==> config.mk <==
export PLATFORM = ihp-sg13g2
export DESIGN_NAME = mdio_read_seq_ctrl
export DESIGN_NICKNAME = d
export VERILOG_FILES = /design/src/rtl/mdio_seq_pkg.sv /design/src/rtl/mdio_seq_idx_gen.sv /design/src/rtl/mdio_read_seq_ctrl.sv
export SDC_FILE = /design/constraint.sdc
export NUM_CORES = 1
export LEC_CHECK = 0
export BUFFER_PORTS_ARGS = -buffer_cell sg13g2_buf_1
export CAP_MARGIN = 20
export CORE_MARGIN = 20
export CORE_UTILIZATION = 51
export CTS_CLUSTER_SIZE = 8
export DETAILED_ROUTE_END_ITERATION = 10
export PLACE_DENSITY = 0.83
export SLEW_MARGIN = 20
export SYNTH_ARGS = -nofsm -noshare
export SYNTH_HDL_FRONTEND = slang
export SYNTH_SLANG_ARGS = --single-unit
==> constraint.sdc <==
create_clock -name clk -period 2.6 [get_ports clk]
set_input_delay 0.52 -clock clk [delete_from_list [all_inputs] [get_ports clk]]
set_output_delay 0.52 -clock clk [all_outputs]
set_load 0.05 [all_outputs]
==> src/rtl/mdio_seq_pkg.sv <==
// Shared definitions for the MDIO capture-memory read sequencer.
//   - default widths and read latency
//   - last lane select for the 48-lane and 96-lane paths
//   - FSM state encoding
package mdio_seq_pkg;

  localparam int ADDR_W_DEF   = 15;
  localparam int SEL_W_DEF    = 7;
  localparam int DATA_W_DEF   = 9;
  localparam int READ_LAT_DEF = 3;
  localparam int LAT_CNT_W    = 3;   // holds READ_LAT-1 for READ_LAT up to 7
  localparam int WORD_CNT_W   = 24;

  localparam logic [6:0] SEL_LAST_48 = 7'd47;
  localparam logic [6:0] SEL_LAST_96 = 7'd95;

  typedef enum logic [2:0] {
    ST_IDLE  = 3'd0,
    ST_ISSUE = 3'd1,
    ST_WAIT  = 3'd2,
    ST_HOLD  = 3'd3,
    ST_FIN   = 3'd4
  } seq_state_e;

endpackage

==> src/rtl/mdio_seq_idx_gen.sv <==
// Lane-select / address index generator for the read sequencer.
// Latches the sweep configuration on load, then steps the address
// (inner loop) and lane select (outer loop) on each advance.
// Ports:
//   clk, rst            clock, asynchronous active-high reset
//   load_i              latch cfg, sel=0, addr=addr_first
//   clear_i             return sel/addr to 0 (sequencer going idle)
//   advance_i           step to the next word
//   path96_en_i         selects last lane 95 (1) or 47 (0)
//   addr_first_i/last_i address range per lane
//   sel_o, addr_o       current lane select and address
//   is_last_addr_o      addr == latched addr_last
//   is_last_word_o      last address of the last lane
module mdio_seq_idx_gen
  import mdio_seq_pkg::*;
#(
  parameter int ADDR_W = ADDR_W_DEF,
  parameter int SEL_W  = SEL_W_DEF
) (
  input  logic              clk,
  input  logic              rst,
  input  logic              load_i,
  input  logic              clear_i,
  input  logic              advance_i,
  input  logic              path96_en_i,
  input  logic [ADDR_W-1:0] addr_first_i,
  input  logic [ADDR_W-1:0] addr_last_i,
  output logic [SEL_W-1:0]  sel_o,
  output logic [ADDR_W-1:0] addr_o,
  output logic              is_last_addr_o,
  output logic              is_last_word_o
);

  logic [SEL_W-1:0]  sel_q, sel_d;
  logic [SEL_W-1:0]  sel_last_q, sel_last_d;
  logic [ADDR_W-1:0] addr_q, addr_d;
  logic [ADDR_W-1:0] first_q, first_d;
  logic [ADDR_W-1:0] last_q, last_d;

  assign is_last_addr_o = (addr_q == last_q);
  assign is_last_word_o = is_last_addr_o && (sel_q == sel_last_q);

  always_comb begin
    // NOTE: every next-state variable takes its held value first so no path leaves it unassigned (no latch).
    sel_d      = sel_q;
    sel_last_d = sel_last_q;
    addr_d     = addr_q;
    first_d    = first_q;
    last_d     = last_q;
    if (clear_i) begin
      sel_d  = '0;
      addr_d = '0;
    end else if (load_i) begin
      sel_d      = '0;
      addr_d     = addr_first_i;
      first_d    = addr_first_i;
      last_d     = addr_last_i;
      sel_last_d = path96_en_i ? SEL_W'(SEL_LAST_96) : SEL_W'(SEL_LAST_48);
    end else if (advance_i) begin
      // The last-address compare comes first, so the address never wraps.
      if (is_last_addr_o) begin
        addr_d = first_q;
        sel_d  = sel_q + 1'b1;
      end else begin
        addr_d = addr_q + 1'b1;
      end
    end
  end

  always_ff @(posedge clk or posedge rst) begin
    if (rst) begin
      sel_q      <= '0;
      sel_last_q <= '0;
      addr_q     <= '0;
      first_q    <= '0;
      last_q     <= '0;
    end else begin
      // NOTE: non-blocking assignments so every register samples pre-edge values.
      sel_q      <= sel_d;
      sel_last_q <= sel_last_d;
      addr_q     <= addr_d;
      first_q    <= first_d;
      last_q     <= last_d;
    end
  end

  assign sel_o  = sel_q;
  assign addr_o = addr_q;

endmodule

==> src/rtl/mdio_read_seq_ctrl.sv <==
// Autonomous MDIO capture-memory read sequencer.
// On start it sweeps lane select (outer) and address (inner), issues one
// rd_pulse per word, waits READ_LAT cycles, captures rd_data and offers it
// on a valid/ready output. Optional build macro MDIO_SEQ_WORD_CNT_EN adds
// a saturating 24-bit accepted-word counter on port word_cnt.
// Ports:
//   clk, rst                     clock, asynchronous active-high reset
//   start, abort                 begin sweep (idle only) / terminate sweep
//   path96_en                    last lane 95 (1) or 47 (0), sampled at start
//   cfg_addr_first/last          address range per lane, sampled at start
//   rd_data                      word returned by the read path
//   mdio_read_en, rd_pulse       read-path enable and one-cycle strobe
//   rd_sel, rd_addr              current lane select and address
//   out_valid, out_data, out_ready  output handshake
//   busy, done                   not idle / one-cycle completion pulse
//   word_cnt (optional)          accepted words since last start
module mdio_read_seq_ctrl
  import mdio_seq_pkg::*;
#(
  parameter int ADDR_W   = ADDR_W_DEF,
  parameter int SEL_W    = SEL_W_DEF,
  parameter int DATA_W   = DATA_W_DEF,
  parameter int READ_LAT = READ_LAT_DEF
) (
  input  logic              clk,
  input  logic              rst,
  input  logic              start,
  input  logic              abort,
  input  logic              path96_en,
  input  logic [ADDR_W-1:0] cfg_addr_first,
  input  logic [ADDR_W-1:0] cfg_addr_last,
  input  logic [DATA_W-1:0] rd_data,
  input  logic              out_ready,
  output logic              mdio_read_en,
  output logic              rd_pulse,
  output logic [SEL_W-1:0]  rd_sel,
  output logic [ADDR_W-1:0] rd_addr,
  output logic              out_valid,
  output logic [DATA_W-1:0] out_data,
  output logic              busy,
  output logic              done
`ifdef MDIO_SEQ_WORD_CNT_EN
  ,
  output logic [WORD_CNT_W-1:0] word_cnt
`endif
);

  localparam logic [LAT_CNT_W-1:0] LAT_LOAD = LAT_CNT_W'(READ_LAT - 1);

  seq_state_e            state_q, state_d;
  logic [LAT_CNT_W-1:0]  lat_cnt_q, lat_cnt_d;
  logic                  out_valid_q, out_valid_d;
  logic [DATA_W-1:0]     out_data_q, out_data_d;

  logic accept_start, handshake, capture, is_last_addr, is_last_word;
  logic idx_load, idx_clear, idx_advance;

  assign accept_start = (state_q == ST_IDLE) && start && (cfg_addr_first <= cfg_addr_last);
  assign handshake    = out_valid_q && out_ready;
  assign capture      = (state_q == ST_WAIT) && (lat_cnt_q == '0);

  // State register.
  always_ff @(posedge clk or posedge rst) begin
    if (rst) state_q <= ST_IDLE;
    else     state_q <= state_d;
  end

  // Next-state logic.
  always_comb begin
    state_d = state_q;
    unique case (state_q)
      ST_IDLE:  if (accept_start) state_d = ST_ISSUE;
      ST_ISSUE: state_d = ST_WAIT;
      ST_WAIT:  if (capture) state_d = ST_HOLD;
      ST_HOLD:  if (handshake) state_d = (is_last_addr && is_last_word) ? ST_FIN : ST_ISSUE;
      ST_FIN:   state_d = ST_IDLE;
      default:  state_d = ST_IDLE;
    endcase
    if (abort && (state_q != ST_IDLE)) state_d = ST_IDLE;
  end

  // Output logic.
  always_comb begin
    busy         = (state_q != ST_IDLE);
    mdio_read_en = busy;
    rd_pulse     = (state_q == ST_ISSUE);
    done         = (state_q == ST_FIN) && !abort;
    out_valid    = out_valid_q;
    out_data     = out_data_q;
  end

  // Latency counter and captured word.
  always_comb begin
    lat_cnt_d   = lat_cnt_q;
    out_valid_d = out_valid_q;
    out_data_d  = out_data_q;
    if (state_q == ST_ISSUE)                      lat_cnt_d = LAT_LOAD;
    else if (state_q == ST_WAIT && !capture)      lat_cnt_d = lat_cnt_q - 1'b1;
    if (handshake) out_valid_d = 1'b0;
    if (capture) begin
      out_valid_d = 1'b1;
      out_data_d  = rd_data;
    end
    if (abort && (state_q != ST_IDLE)) out_valid_d = 1'b0;
  end

  always_ff @(posedge clk or posedge rst) begin
    if (rst) begin
      lat_cnt_q   <= '0;
      out_valid_q <= 1'b0;
      out_data_q  <= '0;
    end else begin
      lat_cnt_q   <= lat_cnt_d;
      out_valid_q <= out_valid_d;
      out_data_q  <= out_data_d;
    end
  end

  assign idx_load    = accept_start;
  assign idx_clear   = (state_q != ST_IDLE) && (state_d == ST_IDLE);
  assign idx_advance = (state_q == ST_HOLD) && handshake && !is_last_word;

  mdio_seq_idx_gen #(
    .ADDR_W(ADDR_W),
    .SEL_W (SEL_W)
  ) u_idx_gen (
    .clk           (clk),
    .rst           (rst),
    .load_i        (idx_load),
    .clear_i       (idx_clear),
    .advance_i     (idx_advance),
    .path96_en_i   (path96_en),
    .addr_first_i  (cfg_addr_first),
    .addr_last_i   (cfg_addr_last),
    .sel_o         (rd_sel),
    .addr_o        (rd_addr),
    .is_last_addr_o(is_last_addr),
    .is_last_word_o(is_last_word)
  );

`ifdef MDIO_SEQ_WORD_CNT_EN
  logic [WORD_CNT_W-1:0] word_cnt_q, word_cnt_d;

  always_comb begin
    word_cnt_d = word_cnt_q;
    if (accept_start)                        word_cnt_d = '0;
    else if (handshake && word_cnt_q != '1)  word_cnt_d = word_cnt_q + 1'b1;
  end

  always_ff @(posedge clk or posedge rst) begin
    if (rst) word_cnt_q <= '0;
    else     word_cnt_q <= word_cnt_d;
  end

  assign word_cnt = word_cnt_q;
`endif

endmodule
# Yosys cells after proc, flatten, opt, wreduce, memory -nomap -nowiden
# Index checks and enable logic that the tools add are counted.
# totals
reg_bits,75
input_bits,45
word_cells,65
# classes
n_addsub,3
n_lt_le_gt_ge,1
n_eq_ne,6
muxes,20
bitwise_logic,1
reduce_logical,25
# ops
op,count
15-bit 2-to-1 mux,4
7-bit 2-to-1 mux,5
3-bit 2-to-1 mux,7
"15-bit by 1-bit adder with 15-bit output, second input constant",1
15-bit == test,1
15-bit <= comparator,1
1-bit logical AND,12
3-bit one-hot mux with 4 select lines,1
3-bit nonzero test,4
3-bit logical NOT,3
"7-bit by 1-bit adder with 7-bit output, second input constant",1
7-bit == test,1
"3-bit by 2-bit == test with 1-bit output, second input constant",2
2-bit AND reduction,2
"3-bit by 1-bit == test with 1-bit output, second input constant",1
"3-bit == test, second input constant",1
1-bit logical NOT,3
1-bit 2-to-1 mux,3
"3-bit by 1-bit subtractor with 3-bit output, second input constant",1
2-bit nonzero test,1
1-bit inverter,1

# Depth between registers and ports, before layout
# Gate-level depths: netlist of the first run.
# logic_depth
ltp_word,11
mapped_depth,11
ltp_nobuf,7

# By module
# A second synthesis of the first run with hierarchy kept.
# hier_totals
hier_cells,455
area_unflattened_um2,7630.7
# by_module_without_submodules
mod,n_inst,cells_per_inst,area_per_inst_um2
mdio_seq_idx_gen,1,313,5502.6
mdio_read_seq_ctrl,1,142,2128.1

# Least setup slack after synthesis of the first run
# No wires, ideal clock.
# synth_path
kind,input to output
from,input port abort
to,output port done
arrival_ns,1.285
required_ns,2.080
setup_slack_ns,0.795
path_stages,2
path_buffers,1
path_cell_list,buf_1 -> nor4_1
# synth_via
elab_chain_len,2
# synth_rtl
item,line,rtl
start: declaration,mdio_read_seq_ctrl.sv:28,"input logic abort,"
1-bit logical NOT,mdio_read_seq_ctrl.sv:87,done = (state_q == ST_FIN) && !abort;
1-bit logical AND,mdio_read_seq_ctrl.sv:87,
end: declaration,mdio_read_seq_ctrl.sv:41,output logic done
# Every way passes these cells.

# Worst setup path after layout of the first run
# layout_path
from,"register u_idx_gen.addr_q[0], in the netlist u_idx_gen.addr_o[0]"
to,"register u_idx_gen.addr_q[1], in the netlist u_idx_gen.addr_o[1]"
# layout_via
elab_chain_len,10
word_cells_on_any_way,17
cone_classes,1 x add/sub; 1 x eq/ne; 8 x mux; 7 x reduce/logical
# layout_rtl
item,line,rtl
start: declaration,mdio_seq_idx_gen.sv:36,"logic [ADDR_W-1:0] addr_q, addr_d;"
start signal: assignment,mdio_seq_idx_gen.sv:81,addr_q <= addr_d;
15-bit == test,mdio_seq_idx_gen.sv:40,assign is_last_addr_o = (addr_q == last_q);
1-bit logical AND,mdio_seq_idx_gen.sv:41,assign is_last_word_o = is_last_addr_o && (sel_q == sel_last_q);
1-bit logical AND,mdio_read_seq_ctrl.sv:75,ST_HOLD: if (handshake) state_d = (is_last_addr && is_last_word) ? ST_FIN : ST_ISSUE;
3-bit 2-to-1 mux (2 in a row),mdio_read_seq_ctrl.sv:75,
3-bit one-hot mux with 4 select lines,mdio_read_seq_ctrl.sv:71,unique case (state_q)
3-bit 2-to-1 mux,mdio_read_seq_ctrl.sv:79,if (abort && (state_q != ST_IDLE)) state_d = ST_IDLE;
3-bit logical NOT,mdio_read_seq_ctrl.sv:120,assign idx_clear = (state_q != ST_IDLE) && (state_d == ST_IDLE);
1-bit logical AND,mdio_read_seq_ctrl.sv:120,
3-bit nonzero test (no line) or 15-bit 2-to-1 mux (tied branches),--,
# Several ways; a longest one is shown, not always the timed one. The select of a mux whose other input is x is not followed.
# A chain may end at the register's enable or synchronous reset.

==> results of run 1 <==
[per-layer routing]
metal | vias to the layer above | global-route usage, %
Metal3 | 95 | 12.4
Metal2 | 1592 | 19.8
Metal1 | 1761 | -
Metal5 | - | 0
Metal4 | 0 | 0.0352
[critical path, delay by kind of cell, from the launching register on]
| kind | cells | cell delay, ps |
|---|---|---|
| AO/OA/AOI/OAI | 3 | 600 |
| AND/OR/NAND/NOR | 2 | 480 |
| flip-flops | 1 | 280 |
| buffers and inverters | 1 | 230 |
| XOR/XNOR | 1 | 130 |
| multiplexers | 1 | 130 |
[synth_stat cells, types with 2 or more instances]
| cell | n |
|---|---|
| mux2_1 | 46 |
| nor4_1 | 8 |
| xnor2_1 | 13 |
| a21oi_1 | 23 |
| buf_2 | 9 |
| and4_1 | 6 |
| o21ai_1 | 32 |
| buf_4 | 9 |
| and2_1 | 6 |
| a21o_1 | 6 |
| a22oi_1 | 10 |
| nor2b_1 | 4 |
| a221oi_1 | 5 |
| nand2b_1 | 20 |
| or4_1 | 2 |
| nand3_1 | 9 |
| nand3b_1 | 2 |
| nor3_1 | 10 |
| nor2_1 | 26 |
| or2_1 | 6 |
| xor2_1 | 23 |
| inv_1 | 21 |
| buf_1 | 9 |
| dfrbpq_1 | 71 |
| nand4_1 | 12 |
| or3_1 | 2 |
| nand2_1 | 26 |
| nor4_2 | 4 |
[cells in the final DEF (no fill, tap or decap), types with 2 or more instances in the layout]
master	count
a21oi_1	23
or3_1	2
a21o_1	6
nand3b_1	2
nor2_1	26
nor3_1	10
nand4_1	12
nand3_1	9
nand2b_1	20
nor4_2	4
nor4_1	8
dfrbpq_1	71
nand2_1	26
and2_1	6
inv_1	30
or2_1	6
o21ai_1	32
or4_1	2
buf_8	16
xnor2_1	13
xor2_1	23
nor2b_1	4
a221oi_1	5
mux2_1	46
a22oi_1	10
and4_1	6
buf_1	111
[sequential cells by signal, indices dropped and copies added, names as in the netlist]
name                  count
u_idx_gen.addr_o         15
u_idx_gen.first_q        15
state_q                   3
lat_cnt_q                 3
u_idx_gen.sel_o           7
out_valid                 1
out_data                  9
u_idx_gen.sel_last_q      3
u_idx_gen.last_q         15
[final cells by class]
type	instances	area, um2
Clock buffer	17	392
Multi-Input combinational cell	304	3510
Fill cell	747	5710
Sequential cell	71	3480
Clock inverter	9	49.0
Timing Repair Buffer	112	815
Inverter	21	114
[logic make-up (layout without fill, tap and decap cells)]
logic type / Yosys count / count (layout) / share of synthesized area, %
simple gates: 145 / 145 / 18.6
compound gates: 77 / 77 / 10.4
xor+xnor: 36 / 36 / 7.04
mux: 46 / 46 / 11.2
buf+inv: 49 / 159 / 5.89
flops: 71 / 71 / 46.9
[worst paths after layout]
| path | startpoint | end | slack (ps) | cells after the start |
|---|---|---|---|---|
| max in group asynchronous | rst | u_idx_gen.last_q[12] | 1540 | 4 |
| max | u_idx_gen.addr_o[0] | u_idx_gen.addr_o[1] | 640 | 8 |
| min | u_idx_gen.first_q[0] | u_idx_gen.first_q[0] | 290 | 2 |
| max reg2reg | u_idx_gen.addr_o[0] | u_idx_gen.addr_o[1] | 640 | 8 |
| min reg2reg | u_idx_gen.first_q[0] | u_idx_gen.first_q[0] | 290 | 2 |
| min in group asynchronous | rst | out_data[0] | 500 | 2 |
[power breakdown]
part	internal, uW	total [uW]	switching, uW
Clock	474	773	299
Combinational	555	1440	880
Sequential	2100	2360	254
Total	3130	4560	1430
[per-stage QoR]
stage / hold slack (ps) / total power [uW] / utilization, %
final: 285 / 4560 / 59.4
after floorplan: 262 / 3480 / -
after global routing: 298 / 4790 / 59.4
after detailed placement: 276 / 3810 / 56.3
after global placement: 276 / 3770 / 56.3
after CTS: 286 / 4590 / 59.4
==> summary.md, run 1 <==
| Metric | Value |
|---|---|
| Run status | finished with violations |
| Violated checks | fanout limit |
| Fraction of final layout cells with drive strength greater than 1 | 4.49% |
| Post-CTS repair timing setup buffer count | 0 |
| Total power per unit cell area | between 500 and 600 mW/mm2 |
| Largest fanout of any net on the critical path | 8 |
| Total nets after synthesis | ~470 |
| Sequential element share of the synthesized area | between 40% and 50% |
| Sink count of the clock tree | a little over 70 |
| Inst Count DP | between 500 and 600 |
| Well tap count | 0 |
| Core ar. | 0.0141 mm2 |
| Routed length on Metal3 | 6600 um |
| Routed WL per cell | 27.3 um |
| Placer congestion estimate | ~0.55 |
| Overflow left after global routing | 0 |
| Worst Setup End Kind | register |
| Max-fanout violation count | 1 |
| Total number of vias | ~3.4k |
| Setup repair after global routing missed its margin | no |
| TritonCTS clock tree | done |
| Port bufs | 80 |
| Post-synthesis instance area | 0.00742 mm2 |
| CTS Buf Count | 17 |
| Final hold violation count | 0 |
| Post-synthesis cell count | about 420 |
| Detailed-router iteration count before antenna repair | 4 |
| Avg Inst Size Synth | about 18 um2 |
| Register bit count reported by yosys | 71 |
| Ratio of final minimum period to clock period | 75.6% |
| Top post-synthesis cells by area | dfrbpq_1 (47%), mux2_1 (11%), xor2_1 (4.5%) |
| Metal4 wire len | around 560 um |
| Final worst setup slack | 635 ps |
| Dominant cell type by area after synthesis | dfrbpq_1 |
| Die ar. | 0.0258 mm2 |
| IR drop worst, VDD | around 8500 uV |
| Wl on Metal2 | roughly 7400 um |
| Setup Skew | about 13 ps |
| Worst Max-Slew Pin Slew | 384 ps |
| Critical path start-end classification | register to register |
| Pin count of the biggest net entering global routing | 17 |
| Max-cap viol count | 0 |
| Starting Density | between 50 and 60% |
| Uppermost layer routed | Metal4 |
| Critical-path top delay cell | o21ai_1 |
| Area grow syn2layout | 12.6% |
| Critical Path, Cell by Cell | xor2_1 -> nor4_2 -> nand4_1 -> o21ai_1 -> buf_2 -> a21oi_1 -> o21ai_1 -> mux2_1 |
| Netlist cell types | 32 |
| Number of nets in the final layout | ~570 |
| Residual DRC | 0 |
| Via count of the first global-routing pass | 3485 |
| CP required | approximately 2800 ps |
| Final Slew Violations | 0 |
| Fmax | ~500 MHz |
| H-tree Lvls | 4 |
| Wire length of the first global-routing pass | ~23000 um |
| Die width | between 150 and 200 um |
| Most used flip-flop cell after synthesis | dfrbpq_1 |
| Antenna violations before repair | 0 |
| Setup TNS after final layout | 0 ps |
| Critical Path Most Common Cell | o21ai_1 |
| DIE HEIGHT | approximately 160 um |
| Final instance count without filler cells | 534 |
| Quantity of hold-fixing buffers added after cts | 0 |
| DRT antenna net count | 0 |
| Instance area after placement | around 0.0079 mm2 |
| Ratio of routed vias to standard cells | 6.46 |
| Clock Latency Late Sink | 340 ps |
| Worst min-delay path category | register to register |
| Sort of element at the start of the critical path | register |
| Num ports | ~80 |
| Final setup violating endpoints | 0 |
| Clk root buf | buf_4 |
| Largest stage delay, worst path | between 400 and 500 ps |
| Number of rows created at floorplan | 31 |
| Overall Global Routing Usage | under 10% |
| Signal arrival time at the worst endpoint | around 2200 ps |
| Relative slew slack | a little over four fifths |
| Pleak | ~0.40 uW |
| Clock transition at the register clock pins on the worst setup and hold paths after CTS | roughly 30 ps |
| Non-Filler Cell Area, Final | approximately 0.0084 mm2 |
| Number of design-rule violations left by the first detailed-router iteration | 220 |
| Count of inserted antenna diode cells | 0 |
| Minimum setup slack after placement | between 400 and 500 ps |
| Portion of synthesized cell area occupied by the leading cell type | roughly 47% |
| Maximum buffer depth of the clock tree | 2 |
| Number of warnings printed during yosys synthesis | 1 |
| HPWL Detailed | roughly 12000 um |
| Count of instances resized after the clock tree is built | 0 |
| Post-layout minimum cycle time | around 2000 ps |
| Total Wirelength | around 15000 um |
(Power assumes the default switching activity.)
==> inputs of run 2 (changes only) <==
==> constraint.sdc (replaced) <==
create_clock -name clk -period 2.1 [get_ports clk]
set_input_delay 0.42 -clock clk [delete_from_list [all_inputs] [get_ports clk]]
set_output_delay 0.42 -clock clk [all_outputs]
set_load 0.05 [all_outputs]
==> summary.md, run 2 (synthesis results as in run 1) <==
| Metric | Value |
|---|---|
| Total power per unit cell area | 675 mW/mm2 (was 546 mW/mm2) |
| Routed length on Metal3 | 6470 um (was 6600 um) |
| Antenna violations before repair | 0 (unchanged) |
| Final worst setup slack | 279 ps (was 635 ps) |
| Worst Hold Slack | 273 ps (was 285 ps) |
| Kind of cell adding the most delay to the critical path | buffers and inverters (was compound AO/OA/AOI/OAI gates) |
| Count of inserted antenna diode cells | 0 (unchanged) |
| Overflow left after global routing | 0 (unchanged) |
| Ratio of routed vias to standard cells | 6.37 (was 6.46) |
| Placer congestion estimate | 0.540 (was 0.548) |
| Die ar. | 0.0258 mm2 (unchanged) |
| IR drop worst, VDD | 7400 uV (was 8540 uV) |
| Wire length of the first global-routing pass | 22800 um (was 23000 um) |
| Detailed-router iteration count before antenna repair | 4 (unchanged) |
| Critical-path top delay cell | nor3_1 (was o21ai_1) |
| Worst path buffer plus inverter count | 3 (was 1) |
| Reg-to-reg setup timing slack | 280 ps (was 640 ps) |
| Worst Setup End Kind | register (unchanged) |
| Setup TNS after final layout | 0 ps (unchanged) |
| Relative slew slack | 85.9% (was 84.7%) |
| Overall Global Routing Usage | 7.79% (was 7.84%) |
| Uppermost layer routed | Metal4 (unchanged) |
| Sink count of the clock tree | 71 (unchanged) |
| Num ports | 81 (unchanged) |
| Largest stage delay, worst path | 240 ps (was 410 ps) |
| Leading cell type in the layout, fill and taps excluded | buf_1 (unchanged) |
| Routed WL per cell | 27.4 um (was 27.3 um) |
| Violated checks | fanout limit (unchanged) |
| Ratio of final minimum period to clock period | 86.7% (was 75.6%) |
| Residual DRC | 0 (unchanged) |
| DIE HEIGHT | 161 um (unchanged) |
| Pin count of the biggest net entering global routing | 17 (unchanged) |
| Area used by sequential logic in the layout | 0.00348 mm2 (unchanged) |
| Total number of vias | 3428 (was 3448) |
| DRT antenna net count | 0 (unchanged) |
| Worst min-delay path category | input pin to register (was register to register) |
| Critical Path, Cell by Cell | nor3_1 -> buf_1 -> nand2_1 -> a221oi_1 -> mux2_1 -> a21oi_1 -> buf_2 -> buf_1 -> mux2_1 (was xor2_1 -> nor4_2 -> nand4_1 -> o21ai_1 -> buf_2 -> a21oi_1 -> o21ai_1 -> mux2_1) |
| Clk root buf | buf_4 (unchanged) |
| Well tap count | 0 (unchanged) |
| Maximum buffer depth of the clock tree | 2 (unchanged) |
| Instance area after placement | 0.00796 mm2 (was 0.00791 mm2) |
| Starting Density | 52.8% (unchanged) |
| Multi-input gate area | 0.00351 mm2 (unchanged) |
| Minimum setup slack after placement | 160 ps (was 411 ps) |
| Run status | finished with violations (unchanged) |
| Number of rows created at floorplan | 31 (unchanged) |
| Wl on Metal2 | 7700 um (was 7410 um) |
| Worst Max-Slew Pin Slew | 353 ps (was 384 ps) |
| Post-CTS repair timing setup buffer count | 0 (unchanged) |
| Number of nets in the final layout | 576 (was 572) |
| Pleak | 0.400 uW (was 0.401 uW) |
| CTS Buf Count | 17 (unchanged) |
| Clock Latency Late Sink | 340 ps (about the same) |
| Max-fanout violation count | 1 (unchanged) |
| Post-layout minimum cycle time | 1820 ps (was 1960 ps) |
| Max-cap viol count | 0 (unchanged) |
| Port bufs | 80 (unchanged) |
| Final setup violating endpoints | 0 (unchanged) |
| Total Wirelength | 14800 um (was 14600 um) |
| Final Slew Violations | 0 (unchanged) |
| TritonCTS clock tree | done (unchanged) |
| Metal4 wire len | 578 um (was 556 um) |
| Count of instances resized after the clock tree is built | 0 (unchanged) |
| Via count of the first global-routing pass | 3413 (was 3485) |
| Critical path start-end classification | register to register (unchanged) |
| Setup Skew | 2.78 ps (was 12.8 ps) |
| Area grow syn2layout | 13.2% (was 12.6%) |
| Sort of element at the start of the critical path | register (unchanged) |
| Clock transition at the register clock pins on the worst setup and hold paths after CTS | 30 ps (about the same) |
| Largest fanout of any net on the critical path | 8 (unchanged) |
| Core ar. | 0.0141 mm2 (unchanged) |
| Final hold violation count | 0 (unchanged) |
| Signal arrival time at the worst endpoint | 2040 ps (was 2180 ps) |
| Fmax | 549 MHz (was 509 MHz) |
| Setup repair after global routing missed its margin | no (unchanged) |
| Non-Filler Cell Area, Final | 0.00840 mm2 (was 0.00835 mm2) |
| Most used cells in the layout excluding fill and tap cells | buf_1 (110), dfrbpq_1 (71), mux2_1 (46) (was buf_1 (111), dfrbpq_1 (71), mux2_1 (46)) |
| CP required | 2320 ps (was 2820 ps) |
| Number of design-rule violations left by the first detailed-router iteration | 256 (was 220) |
| Die width | 161 um (unchanged) |
| H-tree Lvls | 4 (unchanged) |
| Fill cell total of the finished layout | 736 (was 747) |
| Quantity of hold-fixing buffers added after cts | 0 (unchanged) |
| HPWL Detailed | 11800 um (about the same) |
| Fraction of final layout cells with drive strength greater than 1 | 5.39% (was 4.49%) |
## run 2: changes by cell type in the layout (fill, tap and decap cells not counted)
cell	previous run	this run
buf_1	111	110
buf_4	1	3
buf_2	1	4
## run 2: worst register-to-register path: cells and delay by family, from the launching register on
kind | cells | stage delay (ps)
AOI/OAI and AO/OA | 2 | 300
buffers and inverters | 3 | 490
DFF | 1 | 220
muxes | 2 | 370
and+or+nand+nor | 2 | 330
## run 2: final timing paths
kind / endpoint / from / cells past startpoint
worst max-delay path: u_idx_gen.last_q[11] / state_q[0] / 9
worst min-delay path: out_data[2] / rd_data[2] / 2
worst max register to register: u_idx_gen.last_q[11] / state_q[0] / 9
worst min register to register: u_idx_gen.first_q[11] / u_idx_gen.first_q[11] / 2
max in group asynchronous: u_idx_gen.addr_o[2] / rst / 4
min in group asynchronous: out_data[0] / rst / 2
## run 2: metal layers
metal / up-vias / GRT usage [%]
Metal1: 1766 / -
Metal2: 1537 / 20.0
Metal3: 125 / 12.0
Metal4: 0 / 0.123
Metal5: - / 0
## run 2: layout make-up
type	instances	share of cell area, %
Multi-Input combinational cell	304	41.7
Sequential cell	71	41.4
Timing Repair Buffer	116	10.3
Clock buffer	17	4.66
Inverter	21	1.36
Clock inverter	9	0.583
## run 2: where the power goes
part           total, uW  switching (uW)  internal, uW
sequential          2930             330          2600
combinational       1780            1080           700
clock                956             369           587
## run 2: metrics by stage
stage	std cells	total power, uW	utilization [%]
detailed placement	512	4730	56.6
global placement	512	4670	56.6
finish	538	5670	59.8
floorplan	424	4310	-
global route	538	5930	59.8
CTS	538	5700	59.8
